This run uses the ASAP7 PDK with modified .lib files. The gates' delay, capacitance and power values were changed, so the results differ from those of the original ASAP7. The other PDK files (.lef, .gds, wire RC) are unchanged.

### src/rtl/serial_write_buffer_pkg.sv
// rtl/serial_write_buffer_pkg.sv - shared state encodings and counter sizing for serial buffers
package serial_write_buffer_pkg;

    typedef enum logic [1:0] {
        STATE_IDLE  = 2'd0,
        STATE_WRITE = 2'd1,
        STATE_RESET = 2'd2
    } state_t;

    // Counter must hold every value from 0 up to and including buf_size.
    function automatic int ctr_size(input int buf_size);
        return $clog2(buf_size + 1);
    endfunction

endpackage

### src/rtl/serial_write_buffer.sv
// rtl/serial_write_buffer.sv - parallel-load, MSB-first serial transmit buffer paced by write strobes
module serial_write_buffer
    import serial_write_buffer_pkg::*;
#(
    parameter int   BUF_SIZE   = 8,
    parameter logic IDLE_LEVEL = 1'b1,
    localparam int  CTR_SIZE   = ctr_size(BUF_SIZE)
) (
    input  logic                sys_clk,
    input  logic                rst,
    input  logic                start,
    input  logic                write_sig,
    input  logic [BUF_SIZE-1:0] data_in,
    input  logic [CTR_SIZE-1:0] write_count,
    output logic                data_out,
    output logic                done_sig
);

    state_t              state, state_nxt;
    logic [BUF_SIZE-1:0] shreg, shreg_nxt;
    logic [CTR_SIZE-1:0] ctr, ctr_nxt;
    logic                data_nxt;
    logic                done_nxt;

    logic [CTR_SIZE-1:0] cnt;
    logic [CTR_SIZE-1:0] shamt;
    logic [BUF_SIZE-1:0] aligned;

    // Left-align the requested bits so the first one to send sits at the MSB.
    always_comb begin
        cnt     = (write_count > CTR_SIZE'(BUF_SIZE)) ? CTR_SIZE'(BUF_SIZE) : write_count;
        shamt   = CTR_SIZE'(BUF_SIZE) - cnt;
        aligned = data_in << shamt;
    end

    always_ff @(posedge sys_clk) begin
        if (rst) begin
            state    <= STATE_RESET;
            shreg    <= '0;
            ctr      <= '0;
            data_out <= IDLE_LEVEL;
            done_sig <= 1'b0;
        end else begin
            state    <= state_nxt;
            shreg    <= shreg_nxt;
            ctr      <= ctr_nxt;
            data_out <= data_nxt;
            done_sig <= done_nxt;
        end
    end

    always_comb begin
        state_nxt = state;
        shreg_nxt = shreg;
        ctr_nxt   = ctr;
        data_nxt  = data_out;
        done_nxt  = done_sig;
        case (state)
            STATE_RESET: begin
                shreg_nxt = '0;
                ctr_nxt   = '0;
                data_nxt  = IDLE_LEVEL;
                done_nxt  = 1'b1;
                state_nxt = STATE_IDLE;
            end
            STATE_IDLE: begin
                data_nxt = IDLE_LEVEL;
                if (start) begin
                    shreg_nxt = aligned;
                    ctr_nxt   = cnt;
                    done_nxt  = 1'b0;
                    data_nxt  = (cnt == '0) ? IDLE_LEVEL : aligned[BUF_SIZE-1];
                    state_nxt = STATE_WRITE;
                end
            end
            STATE_WRITE: begin
                if (ctr == '0) begin
                    done_nxt  = 1'b1;
                    data_nxt  = IDLE_LEVEL;
                    state_nxt = STATE_IDLE;
                end else if (write_sig) begin
                    shreg_nxt = shreg << 1;
                    ctr_nxt   = ctr - CTR_SIZE'(1);
                    data_nxt  = (ctr > CTR_SIZE'(1)) ? shreg[BUF_SIZE-2] : IDLE_LEVEL;
                end
            end
            default: begin
                done_nxt  = 1'b0;
                state_nxt = STATE_RESET;
            end
        endcase
    end

endmodule
### config.mk
export PLATFORM = asap7
export DESIGN_NAME = serial_write_buffer
export DESIGN_NICKNAME = d
export VERILOG_FILES = /design/src/rtl/serial_write_buffer_pkg.sv /design/src/rtl/serial_write_buffer.sv
export SDC_FILE = /design/constraint.sdc
export NUM_CORES = 1
export LEC_CHECK = 0
export BUFFER_PORTS_ARGS = -buffer_cell BUFx2_ASAP7_75t_R
export CAP_MARGIN = 20
export CORE_ASPECT_RATIO = 0.5
export CORE_MARGIN = 1.5
export CORE_UTILIZATION = 55
export CORNER = TC
export CTS_CLUSTER_DIAMETER = 20
export DETAILED_ROUTE_END_ITERATION = 6
export GPL_TIMING_DRIVEN = 0
export PLACE_DENSITY = 0.85
export SETUP_SLACK_MARGIN = 50.0
export SYNTH_ARGS = -nofsm -noshare
export SYNTH_HDL_FRONTEND = slang
export SYNTH_SLANG_ARGS = --single-unit
export TC_NLDM_LIB_FILES = /design/modified/asap7sc7p5t_AO_RVT_TT_nldm_211120.lib /design/modified/asap7sc7p5t_INVBUF_RVT_TT_nldm_220122.lib /design/modified/asap7sc7p5t_OA_RVT_TT_nldm_211120.lib /design/modified/asap7sc7p5t_SIMPLE_RVT_TT_nldm_211120.lib /design/modified/asap7sc7p5t_SEQ_RVT_TT_nldm_220123.lib
### constraint.sdc
# times in ps, capacitances in fF
create_clock -name sys_clk -period 500 [get_ports sys_clk]
set_input_delay 50 -clock sys_clk [delete_from_list [all_inputs] [get_ports sys_clk]]
set_output_delay 50 -clock sys_clk [all_outputs]
set_load 2 [all_outputs]
### asap7_excerpts/config.mk
# Excerpt of asap7/config.mk
# A value set with ?= is a default, which the design's own settings replace.
export DONT_USE_CELLS          = *x1p*_ASAP7* *xp*_ASAP7*
export DONT_USE_CELLS          += SDF* ICG*
export PLACE_DENSITY ?= 0.60
export MIN_ROUTING_LAYER       ?= M2
export MIN_CLK_ROUTING_LAYER   ?= M4
export MAX_ROUTING_LAYER       ?= M7
### asap7_excerpts/tech.lef
# Excerpt of asap7/lef/asap7_tech_1x_201209.lef
LAYER M1
  TYPE ROUTING ;
  DIRECTION VERTICAL ;
  PITCH 0.036 ;
  WIDTH 0.018 ;
END M1
LAYER M2
  TYPE ROUTING ;
  DIRECTION HORIZONTAL ;
  WIDTH 0.018 ;
  PITCH 0.045 0.036 ;
END M2
LAYER M3
  TYPE ROUTING ;
  DIRECTION VERTICAL ;
  PITCH 0.036 ;
  WIDTH 0.018 ;
END M3
LAYER M4
  TYPE ROUTING ;
  DIRECTION HORIZONTAL ;
  PITCH 0.048 ;
  WIDTH 0.024 ;
END M4
LAYER M5
  TYPE ROUTING ;
  DIRECTION VERTICAL ;
  PITCH 0.048 ;
  WIDTH 0.024 ;
END M5
LAYER M6
  TYPE ROUTING ;
  DIRECTION HORIZONTAL ;
  PITCH 0.064 ;
  WIDTH 0.032 ;
END M6
LAYER M7
  TYPE ROUTING ;
  DIRECTION VERTICAL ;
  PITCH 0.064 ;
  WIDTH 0.032 ;
  TYPE ROUTING ;
  DIRECTION VERTICAL ;
END M7
# Excerpt of asap7/lef/asap7sc7p5t_28_R_1x_220121a.lef
SITE asap7sc7p5t
  CLASS CORE ;
  SIZE 0.054 BY 0.270 ;
END asap7sc7p5t
### asap7_excerpts/setRC.tcl
# Excerpt of asap7/setRC.tcl
# Resistance in kohm and capacitance in fF, per um of wire. Final timing uses extracted values instead.
set_layer_rc -layer M2 -resistance 4.62311E-02 -capacitance 1.84542E-01
set_layer_rc -layer M3 -resistance 3.63251E-02 -capacitance 1.53955E-01
set_layer_rc -layer M4 -resistance 2.03083E-02 -capacitance 1.89434E-01
set_layer_rc -layer M5 -resistance 1.93005E-02 -capacitance 1.71593E-01
set_layer_rc -layer M6 -resistance 1.18619E-02 -capacitance 1.76146E-01
set_layer_rc -layer M7 -resistance 1.25311E-02 -capacitance 1.47030E-01
set_wire_rc -signal -resistance 3.23151E-02 -capacitance 1.73323E-01
set_wire_rc -clock -resistance 5.13971E-02 -capacitance 1.44549E-01
### asap7_excerpts/modified/cells.lib
/* Modified .lib (not the original ASAP7 values) */
/* An excerpt, not the whole library; the values are the modified ones that the flow read. Cells:
   for some kinds of gate, the type with the most instances after synthesis of the first run. Some
   cells of the worst setup path after layout of the first run are included. Delay tables are given
   for some arcs of that path, cut to the rows and columns near its slews and loads. Where several
   tables fit an arc's edges, the slowest sets its delay; tables that set no delay on this path are
   left out. Further tables are examples, with their first few index points only. Units and nominal
   conditions, the same in each file, are given once. Everything else is left out. */
/* /design/modified/asap7sc7p5t_AO_RVT_TT_nldm_211120.lib (modified) */
library (asap7sc7p5t_AO_RVT_TT_nldm_211120) {
  delay_model : table_lookup;
  capacitive_load_unit (1,ff);
  leakage_power_unit : "1pW";
  time_unit : "1ps";
  voltage_unit : "1V";
  nom_voltage : 0.7;
  lu_table_template (delay_template_7x7_x1) {
    variable_1 : input_net_transition;
    variable_2 : total_output_net_capacitance;
  }
  cell (AO21x1_ASAP7_75t_R) {
    area : 0.08748;
    leakage_power () {
      value : 131.04;
    }
    pin (Y) {
      direction : output;
      function : "(A1 * A2) + (B)";
      max_capacitance : 46.08;
    }
    pin (A1) {
      direction : input;
      capacitance : 0.583826;
    }
    pin (A2) {
      direction : input;
      capacitance : 0.598521;
    }
    pin (B) {
      direction : input;
      capacitance : 0.599274;
    }
  }
  cell (AO221x1_ASAP7_75t_R) {
    area : 0.1458;
    pin (Y) {
      direction : output;
      function : "(A1 * A2) + (B1 * B2) + (C)";
      max_capacitance : 46.08;
      timing () {
        related_pin : "C";
        timing_sense : positive_unate;
        timing_type : combinational;
        when : "(A1 * !A2 * !B1 * !B2)";
        cell_rise (delay_template_7x7_x1) {
          index_1 ("40, 80");
          index_2 ("0.72, 1.44");
          values ( \
            "25.3776, 28.3026", \
            "32.233, 35.2754" \
          );
        }
      }
    }
    pin (A1) {
      direction : input;
      capacitance : 0.495506;
    }
    pin (A2) {
      direction : input;
      capacitance : 0.459486;
    }
    pin (B1) {
      direction : input;
      capacitance : 0.543728;
    }
    pin (B2) {
      direction : input;
      capacitance : 0.509202;
    }
    pin (C) {
      direction : input;
      capacitance : 0.505741;
    }
  }
}
/* /design/modified/asap7sc7p5t_INVBUF_RVT_TT_nldm_220122.lib (modified) */
library (asap7sc7p5t_INVBUF_RVT_TT_nldm_211120) {
  lu_table_template (delay_template_7x7_x1) {
    variable_1 : input_net_transition;
    variable_2 : total_output_net_capacitance;
  }
  cell (BUFx3_ASAP7_75t_R) {
    area : 0.08748;
    leakage_power () {
      value : 354.02;
    }
    pin (Y) {
      direction : output;
      function : "A";
      max_capacitance : 92.16;
    }
    pin (A) {
      direction : input;
      capacitance : 0.59811;
    }
  }
  cell (BUFx6f_ASAP7_75t_R) {
    area : 0.1458;
    pin (Y) {
      direction : output;
      function : "A";
      max_capacitance : 184.32;
      timing () {
        related_pin : "A";
        timing_sense : positive_unate;
        timing_type : combinational;
        cell_rise (delay_template_7x7_x1) {
          index_1 ("5, 10");
          index_2 ("2.88, 5.76");
          values ( \
            "9.25401, 10.7796", \
            "10.3445, 11.8669" \
          );
        }
      }
    }
    pin (A) {
      direction : input;
      capacitance : 1.14273;
    }
  }
  cell (INVx1_ASAP7_75t_R) {
    area : 0.04374;
    leakage_power () {
      value : 65.4833;
    }
    pin (Y) {
      direction : output;
      function : "!A";
      max_capacitance : 46.08;
      timing () {
        related_pin : "A";
        timing_sense : negative_unate;
        timing_type : combinational;
        cell_rise (delay_template_7x7_x1) {
          index_1 ("5, 10, 20");
          index_2 ("0.72, 1.44, 2.88");
          values ( \
            "5.52572, 7.873, 12.4604", \
            "6.95949, 9.29272, 13.8503", \
            "9.27456, 12.2149, 16.9317" \
          );
        }
      }
    }
    pin (A) {
      direction : input;
      capacitance : 0.477345;
    }
  }
}
/* /design/modified/asap7sc7p5t_OA_RVT_TT_nldm_211120.lib (modified) */
library (asap7sc7p5t_OA_RVT_TT_nldm_211120) {
  lu_table_template (delay_template_7x7_x1) {
    variable_1 : input_net_transition;
    variable_2 : total_output_net_capacitance;
  }
  power_lut_template (power_template_7x7_x1) {
    variable_1 : input_transition_time;
    variable_2 : total_output_net_capacitance;
  }
  cell (OA211x2_ASAP7_75t_R) {
    area : 0.11664;
    pin (Y) {
      direction : output;
      function : "(A1 * B * C) + (A2 * B * C)";
      max_capacitance : 92.16;
      timing () {
        related_pin : "A2";
        timing_sense : positive_unate;
        timing_type : combinational;
        cell_rise (delay_template_7x7_x1) {
          index_1 ("10, 20");
          index_2 ("1.44, 2.88");
          values ( \
            "19.6688, 22.6894", \
            "21.8931, 24.9364" \
          );
        }
      }
    }
    pin (A1) {
      direction : input;
      capacitance : 0.390474;
    }
    pin (A2) {
      direction : input;
      capacitance : 0.413526;
    }
    pin (B) {
      direction : input;
      capacitance : 0.31505;
    }
    pin (C) {
      direction : input;
      capacitance : 0.323563;
    }
  }
  cell (OA21x2_ASAP7_75t_R) {
    area : 0.10206;
    leakage_power () {
      value : 341.418;
    }
    pin (Y) {
      direction : output;
      function : "(A1 * B) + (A2 * B)";
      max_capacitance : 92.16;
      internal_power () {
        related_pin : "B";
        when : "(!A1 * A2)";
        rise_power (power_template_7x7_x1) {
          index_1 ("5, 10, 20");
          index_2 ("1.44, 2.88");
          values ( \
            "0.197377, 0.206915", \
            "0.193169, 0.20242", \
            "0.188414, 0.192696" \
          );
        }
      }
    }
    pin (A1) {
      direction : input;
      capacitance : 0.443747;
    }
    pin (A2) {
      direction : input;
      capacitance : 0.467913;
    }
    pin (B) {
      direction : input;
      capacitance : 0.458123;
    }
  }
}
/* /design/modified/asap7sc7p5t_SIMPLE_RVT_TT_nldm_211120.lib (modified) */
library (asap7sc7p5t_SIMPLE_RVT_TT_nldm_211120) {
  lu_table_template (delay_template_7x7_x1) {
    variable_1 : input_net_transition;
    variable_2 : total_output_net_capacitance;
  }
  power_lut_template (power_template_7x7_x1) {
    variable_1 : input_transition_time;
    variable_2 : total_output_net_capacitance;
  }
  cell (AND3x1_ASAP7_75t_R) {
    area : 0.08748;
    leakage_power () {
      value : 109.828;
    }
    pin (Y) {
      direction : output;
      function : "(A * B * C)";
      max_capacitance : 46.08;
    }
    pin (A) {
      direction : input;
      capacitance : 0.501292;
    }
    pin (B) {
      direction : input;
      capacitance : 0.470063;
    }
    pin (C) {
      direction : input;
      capacitance : 0.469446;
    }
  }
  cell (AND4x2_ASAP7_75t_R) {
    area : 0.11664;
    pin (Y) {
      direction : output;
      function : "(A * B * C * D)";
      max_capacitance : 92.16;
      timing () {
        related_pin : "C";
        timing_sense : positive_unate;
        timing_type : combinational;
        cell_rise (delay_template_7x7_x1) {
          index_1 ("40, 80");
          index_2 ("2.88, 5.76");
          values ( \
            "40.4855, 47.1268", \
            "45.6711, 52.5262" \
          );
        }
      }
    }
    pin (A) {
      direction : input;
      capacitance : 0.504987;
    }
    pin (B) {
      direction : input;
      capacitance : 0.468482;
    }
    pin (C) {
      direction : input;
      capacitance : 0.466381;
    }
    pin (D) {
      direction : input;
      capacitance : 0.480944;
    }
  }
  cell (NAND2x1_ASAP7_75t_R) {
    area : 0.08748;
    leakage_power () {
      value : 187.033;
    }
    pin (Y) {
      direction : output;
      function : "(!A) + (!B)";
      max_capacitance : 46.08;
      timing () {
        related_pin : "A";
        timing_sense : negative_unate;
        timing_type : combinational;
        cell_rise (delay_template_7x7_x1) {
          index_1 ("5, 10, 20");
          index_2 ("0.72, 1.44, 2.88");
          values ( \
            "7.26397, 9.33891, 13.386", \
            "8.46475, 10.6078, 14.6413", \
            "11.0255, 13.1281, 17.2117" \
          );
        }
      }
      internal_power () {
        related_pin : "B";
        rise_power (power_template_7x7_x1) {
          index_1 ("5, 10, 20");
          index_2 ("0.72, 1.44, 2.88");
          values ( \
            "0.172567, 0.179431, 0.184991", \
            "0.165778, 0.171156, 0.177377", \
            "0.159062, 0.163154, 0.169353" \
          );
        }
      }
    }
    pin (A) {
      direction : input;
      capacitance : 1.03969;
    }
    pin (B) {
      direction : input;
      capacitance : 1.03985;
    }
  }
  cell (NOR2x1_ASAP7_75t_R) {
    area : 0.08748;
    leakage_power () {
      value : 163.305;
    }
    pin (Y) {
      direction : output;
      function : "(!A * !B)";
      max_capacitance : 46.08;
    }
    pin (A) {
      direction : input;
      capacitance : 0.821115;
    }
    pin (B) {
      direction : input;
      capacitance : 0.834088;
    }
  }
  cell (NOR2x2_ASAP7_75t_R) {
    area : 0.1458;
    pin (Y) {
      direction : output;
      function : "(!A * !B)";
      max_capacitance : 92.16;
      timing () {
        related_pin : "A";
        timing_sense : negative_unate;
        timing_type : combinational;
        cell_fall (delay_template_7x7_x1) {
          index_1 ("20, 40, 80");
          index_2 ("1.44, 2.88");
          values ( \
            "14.8093, 17.9043", \
            "19.6778, 23.8822", \
            "26.4696, 31.8968" \
          );
        }
      }
    }
    pin (A) {
      direction : input;
      capacitance : 1.58325;
    }
    pin (B) {
      direction : input;
      capacitance : 1.68168;
    }
  }
  cell (OR3x1_ASAP7_75t_R) {
    area : 0.08748;
    leakage_power () {
      value : 149.168;
    }
    pin (Y) {
      direction : output;
      function : "(A) + (B) + (C)";
      max_capacitance : 46.08;
      timing () {
        related_pin : "A";
        timing_sense : positive_unate;
        timing_type : combinational;
        cell_rise (delay_template_7x7_x1) {
          index_1 ("5, 10");
          index_2 ("0.72, 1.44");
          values ( \
            "9.97853, 12.2737", \
            "11.2353, 13.5262" \
          );
        }
      }
    }
    pin (A) {
      direction : input;
      capacitance : 0.473207;
    }
    pin (B) {
      direction : input;
      capacitance : 0.44245;
    }
    pin (C) {
      direction : input;
      capacitance : 0.442678;
    }
  }
  cell (XOR2x2_ASAP7_75t_R) {
    area : 0.16038;
    leakage_power () {
      value : 344.585;
    }
    pin (Y) {
      direction : output;
      function : "(A * !B) + (!A * B)";
      max_capacitance : 92.16;
      timing () {
        related_pin : "A";
        timing_sense : positive_unate;
        timing_type : combinational;
        when : "!B";
        cell_rise (delay_template_7x7_x1) {
          index_1 ("5, 10, 20");
          index_2 ("1.44, 2.88");
          values ( \
            "22.6214, 26.4579", \
            "23.806, 27.6399", \
            "26.0026, 29.8185" \
          );
        }
      }
    }
    pin (A) {
      direction : input;
      capacitance : 0.782711;
    }
    pin (B) {
      direction : input;
      capacitance : 0.826226;
    }
  }
}
/* /design/modified/asap7sc7p5t_SEQ_RVT_TT_nldm_220123.lib (modified) */
library (asap7sc7p5t_SEQ_RVT_TT_nldm_220123) {
  lu_table_template (delay_template_7x7) {
    variable_1 : input_net_transition;
    variable_2 : total_output_net_capacitance;
  }
  power_lut_template (passive_power_template_7x1) {
    variable_1 : input_transition_time;
  }
  cell (DFFHQNx1_ASAP7_75t_R) {
    area : 0.2916;
    leakage_power () {
      value : 282.577;
    }
    pin (QN) {
      direction : output;
      function : "IQN";
      max_capacitance : 46.08;
      timing () {
        related_pin : "CLK";
        timing_sense : non_unate;
        timing_type : rising_edge;
        cell_rise (delay_template_7x7) {
          index_1 ("10, 20");
          index_2 ("2.88, 5.76");
          values ( \
            "58.3564, 70.9969", \
            "61.4523, 74.0938" \
          );
        }
      }
    }
    pin (CLK) {
      direction : input;
      capacitance : 0.403526;
      internal_power () {
        when : "(!D * !QN)";
        fall_power (passive_power_template_7x1) {
          index_1 ("5, 10");
          values ( \
            "0.487761, 0.484844" \
          );
        }
      }
    }
    pin (D) {
      direction : input;
      capacitance : 0.474999;
    }
    ff (IQN,IQNN) {
      clocked_on : "CLK";
      next_state : "!D";
    }
  }
}
# results with the modified .lib
### Word level (Yosys, flattened, before mapping)

Cells that the tools add are included.

| word-level totals | value |
|---|---|
| bits of input ports | 16 |
| register bits | 15 |

| cells by class | value |
|---|---|
| shift-type cells | 1 |
| mux-type cells | 21 |
| $lt $le $gt $ge | 2 |
| add/sub/neg operators | 2 |
| equal/unequal tests | 7 |
| reductions and logical operators | 7 |

Operators by type and width:

| cell | count |
|---|---|
| two-way mux 7 bit | 3 |
| one-hot mux 7 bit (3 select lines) | 1 |
| two-way mux 4 bit | 4 |
| one-hot mux 4 bit (3 select lines) | 1 |
| logical NOT 4 bit | 2 |
| != test 2 bit, second input constant | 4 |
| << shifter 8 x 4 -> 8 bit | 1 |
| two-way mux 1 bit | 7 |
| one-hot mux 1 bit (3 select lines) | 2 |
| one-hot mux 2 bit (3 select lines) | 1 |
| > comparator 4 x 1 -> 1 bit, second input constant | 1 |
| > comparator 4 bit, second input constant | 1 |
| two-way mux 2 bit | 2 |
| AND reduction 2 bit | 2 |
| AND reduction 4 bit | 1 |
| subtractor 4 x 1 -> 4 bit, second input constant | 1 |
| subtractor 4 bit, first input constant | 1 |
| != test 3 bit, second input constant | 1 |
| nonzero test 3 bit | 1 |
| equality test 2 x 1 -> 1 bit, second input constant | 1 |
| equality test 2 bit, second input constant | 1 |
| logical NOT 2 bit | 1 |

### Logic depth before layout (Yosys ltp)

Gate-level depths: netlist of the first run.

| logic depth | value |
|---|---|
| depth after elaboration | 7 |
| gate-level depth with buffers | 7 |
| depth with buffers taken out | 5 |

### Worst setup path after synthesis of the first run

OpenSTA, ideal clock, no wires.

| path | value |
|---|---|
| kind | register to register |
| start | register ctr[1] |
| end | register ctr[0] |
| cell stages (with the launch flop) | 7 |
| buffers on the path | 1 |
| arrival time | 193.6 ps |
| slack | 298.7 ps |
| library setup time | 7.7 ps |
| required time | 492.3 ps |
| cell sequence | DFFHQNx1 > AND4x2 > NOR2x2 > OAI21x1 > AO221x1 > OA211x2 > BUFx6f |

| between the ends | value |
|---|---|
| word-level cells in the longest chain between the ends | 3 |

RTL lines:

| element | line | text |
|---|---|---|
| start, declared | serial_write_buffer.sv:21 | `logic [CTR_SIZE-1:0] ctr, ctr_nxt;` |
| start signal, assigned | serial_write_buffer.sv:46 | `ctr <= ctr_nxt;` |
| logical NOT 4 bit | serial_write_buffer.sv:77 | `if (ctr == '0) begin` |
| != test 2 bit (no source line) | -- |  |
| AND reduction 4 bit (no source line) | -- |  |

No other way between the ends.
A chain may end at the register's enable or synchronous reset.

### Worst setup path after layout of the first run

| path | value |
|---|---|
| start | register ctr[1] |
| end | register shreg[5] |

| between the ends | value |
|---|---|
| word-level cells in the longest chain between the ends | 3 |

RTL lines:

| element | line | text |
|---|---|---|
| logical NOT 4 bit | serial_write_buffer.sv:77 |  |
| != test 2 bit (no source line) | -- |  |
| AND reduction 4 bit (no source line) | -- |  |
| end signal, assigned | serial_write_buffer.sv:45 | `shreg <= shreg_nxt;` |
| end, declared | serial_write_buffer.sv:20 | `logic [BUF_SIZE-1:0] shreg, shreg_nxt;` |

No other way between the ends.

### Cells and area after synthesis of the first run, for the excerpt's cell types

Instances and area:

| library cell | count | total area (sq um) |
|---|---|---|
| DFFHQNx1 | 15 | 4.374 |
| OA21x2 | 13 | 1.327 |
| NAND2x1 | 12 | 1.050 |
| INVx1 | 12 | 0.525 |
| AND3x1 | 10 | 0.875 |
| AO21x1 | 10 | 0.875 |
| OA211x2 | 7 | 0.816 |
| NOR2x1 | 7 | 0.612 |
| AO221x1 | 5 | 0.729 |
| BUFx3 | 5 | 0.437 |
| OR3x1 | 5 | 0.437 |
| BUFx6f | 3 | 0.437 |
| XOR2x2 | 2 | 0.321 |
| NOR2x2 | 1 | 0.146 |
| AND4x2 | 1 | 0.117 |
| types not in the excerpt (17) | 43 | 4.928 |
| all cells | 151 | 18.006 |

### Cell delays on the worst setup path of the routed design of the first run

Loads are pin plus wire capacitance. Wire resistance can move a delay away from a plain table lookup.

| start of the path | value |
|---|---|
| kind | register to register |
| launch clock arrival | 26.5 ps |

Arc by arc:

| library cell | pins | edge in and out | wire delay to the input (ps) | input slew (ps) | fanout | load capacitance (fF) | arc delay (ps) |
|---|---|---|---|---|---|---|---|
| DFFHQNx1 | CLK -> QN | rise -> rise | 0.0 | 17.6 | 4 | 4.53 | 67.7 |
| AND4x2 | C -> Y | rise -> rise | 0.5 | 50.2 | 3 | 3.34 | 42.7 |
| NOR2x2 | A -> Y | rise -> fall | 0.4 | 22.7 | 2 | 1.48 | 15.5 |
| OAI21x1 | A2 -> Y | fall -> rise | 0.1 | 14.7 | 9 | 7.46 | 28.0 |
| AO221x1 | C -> Y | rise -> rise | 1.4 | 53.9 | 1 | 0.48 | 26.8 |
| OA211x2 | A2 -> Y | rise -> rise | 0.0 | 10.2 | 1 | 1.25 | 19.3 |
| BUFx6f | A -> Y | rise -> rise | 0.1 | 9.8 | 1 | 0.54 | 9.1 |

| end of the path | value |
|---|---|
| arrival time | 238.2 ps |
| required time | 516.3 ps |
| slack | 278.2 ps |

# results with the modified .lib
==> results.sh, run 1 <==
export IMPL_nets=187
export IMPL_r2r_cells=6
export IMPL_drive_above_1_share_pct=40.59
export IMPL_final_common_cell="BUFx2"
export IMPL_syn2layout_area_growth_pct=12.96
export IMPL_yosys_area_top_type_share_pct=24.29
export IMPL_startpoint="ctr[1]$_SDFFE_PP0P_"
export IMPL_worstPathRequired_ps=516
export IMPL_relSlewSlack_pct=83.17
export IMPL_ctsHtreeMaxLevel=1
export IMPL_vias=1398
export IMPL_drc=0
export IMPL_grt_max_degree=11
export IMPL_grt_pass1_wl_um=575
export IMPL_grt_pass1_vias=1369
export IMPL_cp_arrival_ps=238
export IMPL_netlist_area_sq_um=18.01
export IMPL_wl_m3_um=147
export IMPL_fillers=183
export IMPL_finalSetupTns_ps=0
export IMPL_max_cap_viol_count=0
export IMPL_dieArea_sq_um=78.15
export IMPL_startpoint_type="flop"
export IMPL_routed_wl_um=337
export IMPL_reg2reg_from="ctr[1]$_SDFFE_PP0P_"
export IMPL_pwr_density_cell_nw_per_um2=4684
export IMPL_slew_violations=0
export IMPL_io_buffer_count=15
export IMPL_synth_seq_area_share_pct=24.29
export IMPL_numCtsBuffers=3
export IMPL_cts_root_buf="BUFx2"
export IMPL_cts_tree="done"
export IMPL_clk_latency_ps=27
export IMPL_r2r_end="shreg[5]$_SDFFE_PP0P_"
export IMPL_start_util_pct=59.20
export IMPL_cts_sinks=15
export IMPL_routedWlPerCell_um=1.702
export IMPL_ios=18
export IMPL_peakVddDrop_v=0.001445
export IMPL_globalRouteOverflowTotal=0
export IMPL_criticalPathCategory="reg -> reg"
export IMPL_core_area_sq_um=30.41
export IMPL_fmax_ghz=4.509
export IMPL_grt_usage_pct=5.489
export IMPL_status="complete, no violations"
export IMPL_grt_setup_unrepaired="false"
export IMPL_vias_per_cell=7.061
export IMPL_period_share_pct=44.36
export IMPL_p_leak_nw=26.06
export IMPL_hp_class="in -> reg"
export IMPL_ys_top_cells_by_area="DFFHQNx1 24%, OA21x2 7.4%, NAND2x1 5.8%"
export IMPL_syn_nets=167
export IMPL_tightest_slew_ps=53.87
export IMPL_place_ws_ps=286.3
export IMPL_dr_wl_m4_um=35
export IMPL_clock_skew_final_ps=2.511
export IMPL_dp_hpwl_um=273.5
export IMPL_die_w_um=11.09
export IMPL_routabilityCongestion=0.5472
export IMPL_crit_end="shreg[5]$_SDFFE_PP0P_"
export IMPL_yosysWarnings=1
export IMPL_drt_m2_wl_um=139
export IMPL_initialDrtViolationCount=31
export IMPL_dr_pass1_iters=3
export IMPL_crit_path_end_kind="flop"
export IMPL_cts_resized=0
export IMPL_finalCriticalPeriod_ps=221.8
export IMPL_syn_avg_cell_area_sq_um=0.1192
export IMPL_post_synth_num_cell_types=32
export IMPL_syn_inst=151
export IMPL_clk_path_buf_depth=2
export IMPL_r2r_slack_ps=278
export IMPL_postCtsHoldBufs=0
export IMPL_ant_nets=0
export IMPL_setup_violations=0
export IMPL_utilization_pct=66.87
export IMPL_totalPowerFinal_w=0.00009528
export IMPL_cp_max_fo=9
export IMPL_die_h_um=7.046
export IMPL_rows=14
export IMPL_yosysTopAreaCell="DFFHQNx1"
export IMPL_finalHoldViolations=0
export IMPL_postCtsSetupBuffers=0
export IMPL_final_cell_mix="21 x BUFx2, 15 x DFFHQNx1, 13 x OA21x2"
export IMPL_ys_ff_latch=15
export IMPL_setup_slack_ps=278.2
export IMPL_clk_pin_slew_ps=18
export IMPL_antenna_cells=0
## cell usage after synthesis
master	count
NAND3x1	2
NOR2x1	7
OA33x2	1
DFFHQNx1	15
BUFx3	5
OR2x2	2
INVx4	1
BUFx4f	1
OA21x2	13
AO221x1	5
AO21x1	10
AOI221x1	1
AO32x1	5
NOR2x2	1
INVx2	1
AND2x2	6
XOR2x2	2
BUFx2	3
OA211x2	7
AND3x1	10
OR3x1	5
AND5x1	1
AND4x1	4
BUFx6f	3
OAI21x1	7
INVx1	12
AND2x4	1
AOI21x1	4
NAND2x1	12
OA31x2	2
OR4x1	1
AND4x2	1
## how the worst min path moves through the flow
stage | start | endpoint | slack (ps) | cells after the start
finish | rst | ctr[3]$_SDFFE_PP0P_ | 31 | 2
global route | rst | ctr[3]$_SDFFE_PP0P_ | 31 | 2
CTS | rst | ctr[3]$_SDFFE_PP0P_ | 31 | 2
detailed placement | shreg[2]$_SDFFE_PP0P_ | shreg[2]$_SDFFE_PP0P_ | 54 | 1
global placement | shreg[2]$_SDFFE_PP0P_ | shreg[2]$_SDFFE_PP0P_ | 55 | 1
floorplan | shreg[2]$_SDFFE_PP0P_ | shreg[2]$_SDFFE_PP0P_ | 52 | 1
## area by class of cell
type	count	area, sq um	share of cell area, %
clock buffer	4	0.4228	2.079
inverter	14	0.6707	3.297
timing repair buffer	15	1.094	5.376
tap	28	0.8165	4.014
multi-input combinational	110	11.75	57.78
buffer	12	1.210	5.950
sequential	15	4.374	21.51
## worst max-delay path, cell delays in order, from the launching register on
cell and delay [ps]:
DFFHQNx1 68, AND4x2 43, NOR2x2 16, OAI21x1 28, AO221x1 27, OA211x2 19
BUFx6f 9
## state kept, by name, indices dropped and copies added, names as in the netlist
register and cells:
ctr 4, data_out 1, state 2, done_sig 1, shreg 7
## power by group
part           internal [W]  total (W)  switching (W)  leakage, nW
clock network     0.0000149  0.0000260      0.0000111        0.885
registers         0.0000332  0.0000352     0.00000200         4.13
logic             0.0000186  0.0000341      0.0000155         21.0
## per-layer routing
metal / vias to the layer above / share of wire [%] / track usage (%)
M7: - / 0 / 0
M6: 0 / 0 / 0
M5: 0 / 4.5 / 2.026
M4: 13 / 10 / 1.478
M3: 76 / 44 / 10.15
M2: 724 / 41 / 13.04
M1: 585 / - / -
## metrics by stage
| stage | cells | hold slack, ps | area, sq um |
|---|---|---|---|
| after detailed placement | 194 | 53.71 | 19.92 |
| after global placement | 194 | 55.16 | 19.92 |
| after CTS | 198 | 31.32 | 20.34 |
| after global routing | 198 | 30.52 | 20.34 |
| after floorplan | 151 | 52.48 | 18.01 |
| final | 198 | 30.95 | 20.34 |
## cells by family after synthesis
| group | count (synthesis) | share of synthesized area, % |
|---|---|---|
| compound gates | 55 | 35.55 |
| xor+xnor | 2 | 1.781 |
| buf+inv | 26 | 10.45 |
| flops | 15 | 24.29 |
| simple gates | 53 | 27.94 |
Power figures use the tool's default switching activity.
==> run 2: changes to the inputs <==
--- a/config.mk
+++ b/config.mk
@@ -9,12 +9,12 @@
 export CAP_MARGIN = 20
 export CORE_ASPECT_RATIO = 0.5
 export CORE_MARGIN = 1.5
-export CORE_UTILIZATION = 55
+export CORE_UTILIZATION = 52
 export CORNER = TC
 export CTS_CLUSTER_DIAMETER = 20
 export DETAILED_ROUTE_END_ITERATION = 6
 export GPL_TIMING_DRIVEN = 0
-export PLACE_DENSITY = 0.85
+export PLACE_DENSITY = 0.84
 export SETUP_SLACK_MARGIN = 50.0
 export SYNTH_ARGS = -nofsm -noshare
 export SYNTH_HDL_FRONTEND = slang
==> constraint.sdc (replaced) <==
# times in ps, capacitances in fF
create_clock -name sys_clk -period 200 [get_ports sys_clk]
set_input_delay 20 -clock sys_clk [delete_from_list [all_inputs] [get_ports sys_clk]]
set_output_delay 20 -clock sys_clk [all_outputs]
set_load 2 [all_outputs]
# results with the modified .lib
==> results.sh, run 2 (same netlist as run 1, synthesis figures left out) <==
export IMPL_cts_sinks=15
export IMPL_critPathBufInv=1
export IMPL_largest_reg_flops=7
export IMPL_hold_slack_ps=0.6155
export IMPL_period_share_pct=93.23
export IMPL_clk_path_buf_depth=2
export IMPL_pwr_density_cell_nw_per_um2=11410
export IMPL_slew_violations=0
export IMPL_die_w_um=11.32
export IMPL_ant_nets=0
export IMPL_status="complete, no violations"
export IMPL_cts_tree="done"
export IMPL_fmax_ghz=5.363
export IMPL_largest_register="shreg"
export IMPL_grt_setup_unrepaired="true"
export IMPL_routed_wl_um=396
export IMPL_drc=0
export IMPL_hold_start="rst"
export IMPL_grt_pass1_wl_um=648
export IMPL_reg2reg_from="ctr[0]$_SDFFE_PP0P_"
export IMPL_ios=18
export IMPL_grt_max_degree=11
export IMPL_vias=1575
export IMPL_nets=202
export IMPL_grt_usage_pct=6.213
export IMPL_rows=14
export IMPL_initialDrtViolationCount=38
export IMPL_crit_path_end_kind="flop"
export IMPL_finalSetupTns_ps=0
export IMPL_vias_per_cell=7.394
export IMPL_cts_root_buf="BUFx2"
export IMPL_clk_pin_slew_ps=17
export IMPL_io_buffer_count=15
export IMPL_cp_arrival_ps=203
export IMPL_peakVddDrop_v=0.003160
export IMPL_finalCriticalPeriod_ps=186.5
export IMPL_tightest_slew_ps=33.78
export IMPL_fillers=173
export IMPL_reg_top3="shreg: 7 flops, ctr: 4 flops, state: 2 flops"
export IMPL_clk_latency_ps=27
export IMPL_max_cap_viol_count=0
export IMPL_dp_hpwl_um=285.7
export IMPL_setup_violations=0
export IMPL_critPathTopFamily="compound AO/OA/AOI/OAI gates"
export IMPL_dr_pass1_iters=4
export IMPL_criticalPathCategory="reg -> reg"
export IMPL_syn2layout_area_growth_pct=22.92
export IMPL_crit_path_max_incr_delay_ps=54
export IMPL_routabilityCongestion=0.5493
export IMPL_drive_above_1_share_pct=48.11
export IMPL_crit_path_cell_trace="AND4x2, NOR2x2, OAI21x1, AO221x1, OA211x2, BUFx6f"
export IMPL_hp_class="in -> reg"
export IMPL_multi_input_area_sq_um=12.06
export IMPL_p_leak_nw=31.17
export IMPL_start_util_pct=57.66
export IMPL_final_cell_mix="21 x BUFx2, 17 x BUFx3, 15 x DFFHQNx1"
export IMPL_globalRouteOverflowTotal=0
export IMPL_die_h_um=7.161
export IMPL_cp_max_fo=6
export IMPL_utilization_pct=70.87
export IMPL_core_area_sq_um=31.23
export IMPL_finalHoldViolations=0
export IMPL_worstPathRequired_ps=217
export IMPL_antenna_cells=0
export IMPL_clock_skew_final_ps=2.284
export IMPL_ctsHtreeMaxLevel=1
export IMPL_dieArea_sq_um=81.07
export IMPL_regArea_sq_um=4.374
export IMPL_routedWlPerCell_um=1.859
export IMPL_final_common_cell="BUFx2"
export IMPL_startpoint_type="flop"
export IMPL_numCtsBuffers=3
export IMPL_grt_pass1_vias=1444
export IMPL_worst_path_max_delay_cell="DFFHQNx1"
export IMPL_startpoint="ctr[0]$_SDFFE_PP0P_"
export IMPL_relSlewSlack_pct=89.44
export IMPL_postCtsHoldBufs=0
## run 2: final timing paths
check / cells past startpoint / slack [ps] / to
setup / recovery: 6 / 14 / shreg[5]$_SDFFE_PP0P_
setup reg to reg: 6 / 14 / shreg[5]$_SDFFE_PP0P_
hold / removal: 2 / 0.6 / ctr[3]$_SDFFE_PP0P_
hold reg to reg: 1 / 56 / shreg[2]$_SDFFE_PP0P_
## run 2: metrics by stage
stage	setup WS [ps]	cells	area, sq um	total power (W)
floorplan	-1.103	151	18.12	0.0001616
global placement	-10.69	194	20.03	0.0001755
detailed placement	-11.33	194	20.03	0.0001763
CTS	14.95	209	21.72	0.0002496
global route	9.596	213	22.13	0.0002600
finish	13.54	213	22.13	0.0002524
## run 2: per-layer routing
layer / share of wire, % / routed length [um] / up-vias / track usage (%)
M4: 13 / 53 / 15 / 2.172
M7: 0 / 0 / - / 0
M3: 47 / 188 / 115 / 11.80
M5: 3.5 / 14 / 0 / 2.353
M1: - / - / 615 / -
M2: 35 / 139 / 830 / 13.93
M6: 0 / 0 / 0 / 0
## run 2: timing repair
item | 4_1_cts | 5_1_grt
setup buffers | 10 | 4
gates resized for setup | 7 | 1
pin swaps | 6 | 5
setup endpoints to repair | 14 | 13
cloned | 1 | 0
## run 2: power breakdown
part	internal (W)	leakage, nW	switching, W
logic	0.0000559	26.2	0.0000444
registers	0.0000829	4.13	0.00000388
clock network	0.0000373	0.885	0.0000281
total	0.000176	31.2	0.0000763
## run 2: final cells by class
| cell class | instances | share of cell area [%] |
|---|---|---|
| inverters | 14 | 3.030 |
| repair buffers | 30 | 11.40 |
| clock buffers | 4 | 1.910 |
| multi-input cells | 110 | 54.48 |
| well taps | 28 | 3.689 |
| plain buffers | 12 | 5.731 |
| flip-flops and latches | 15 | 19.76 |
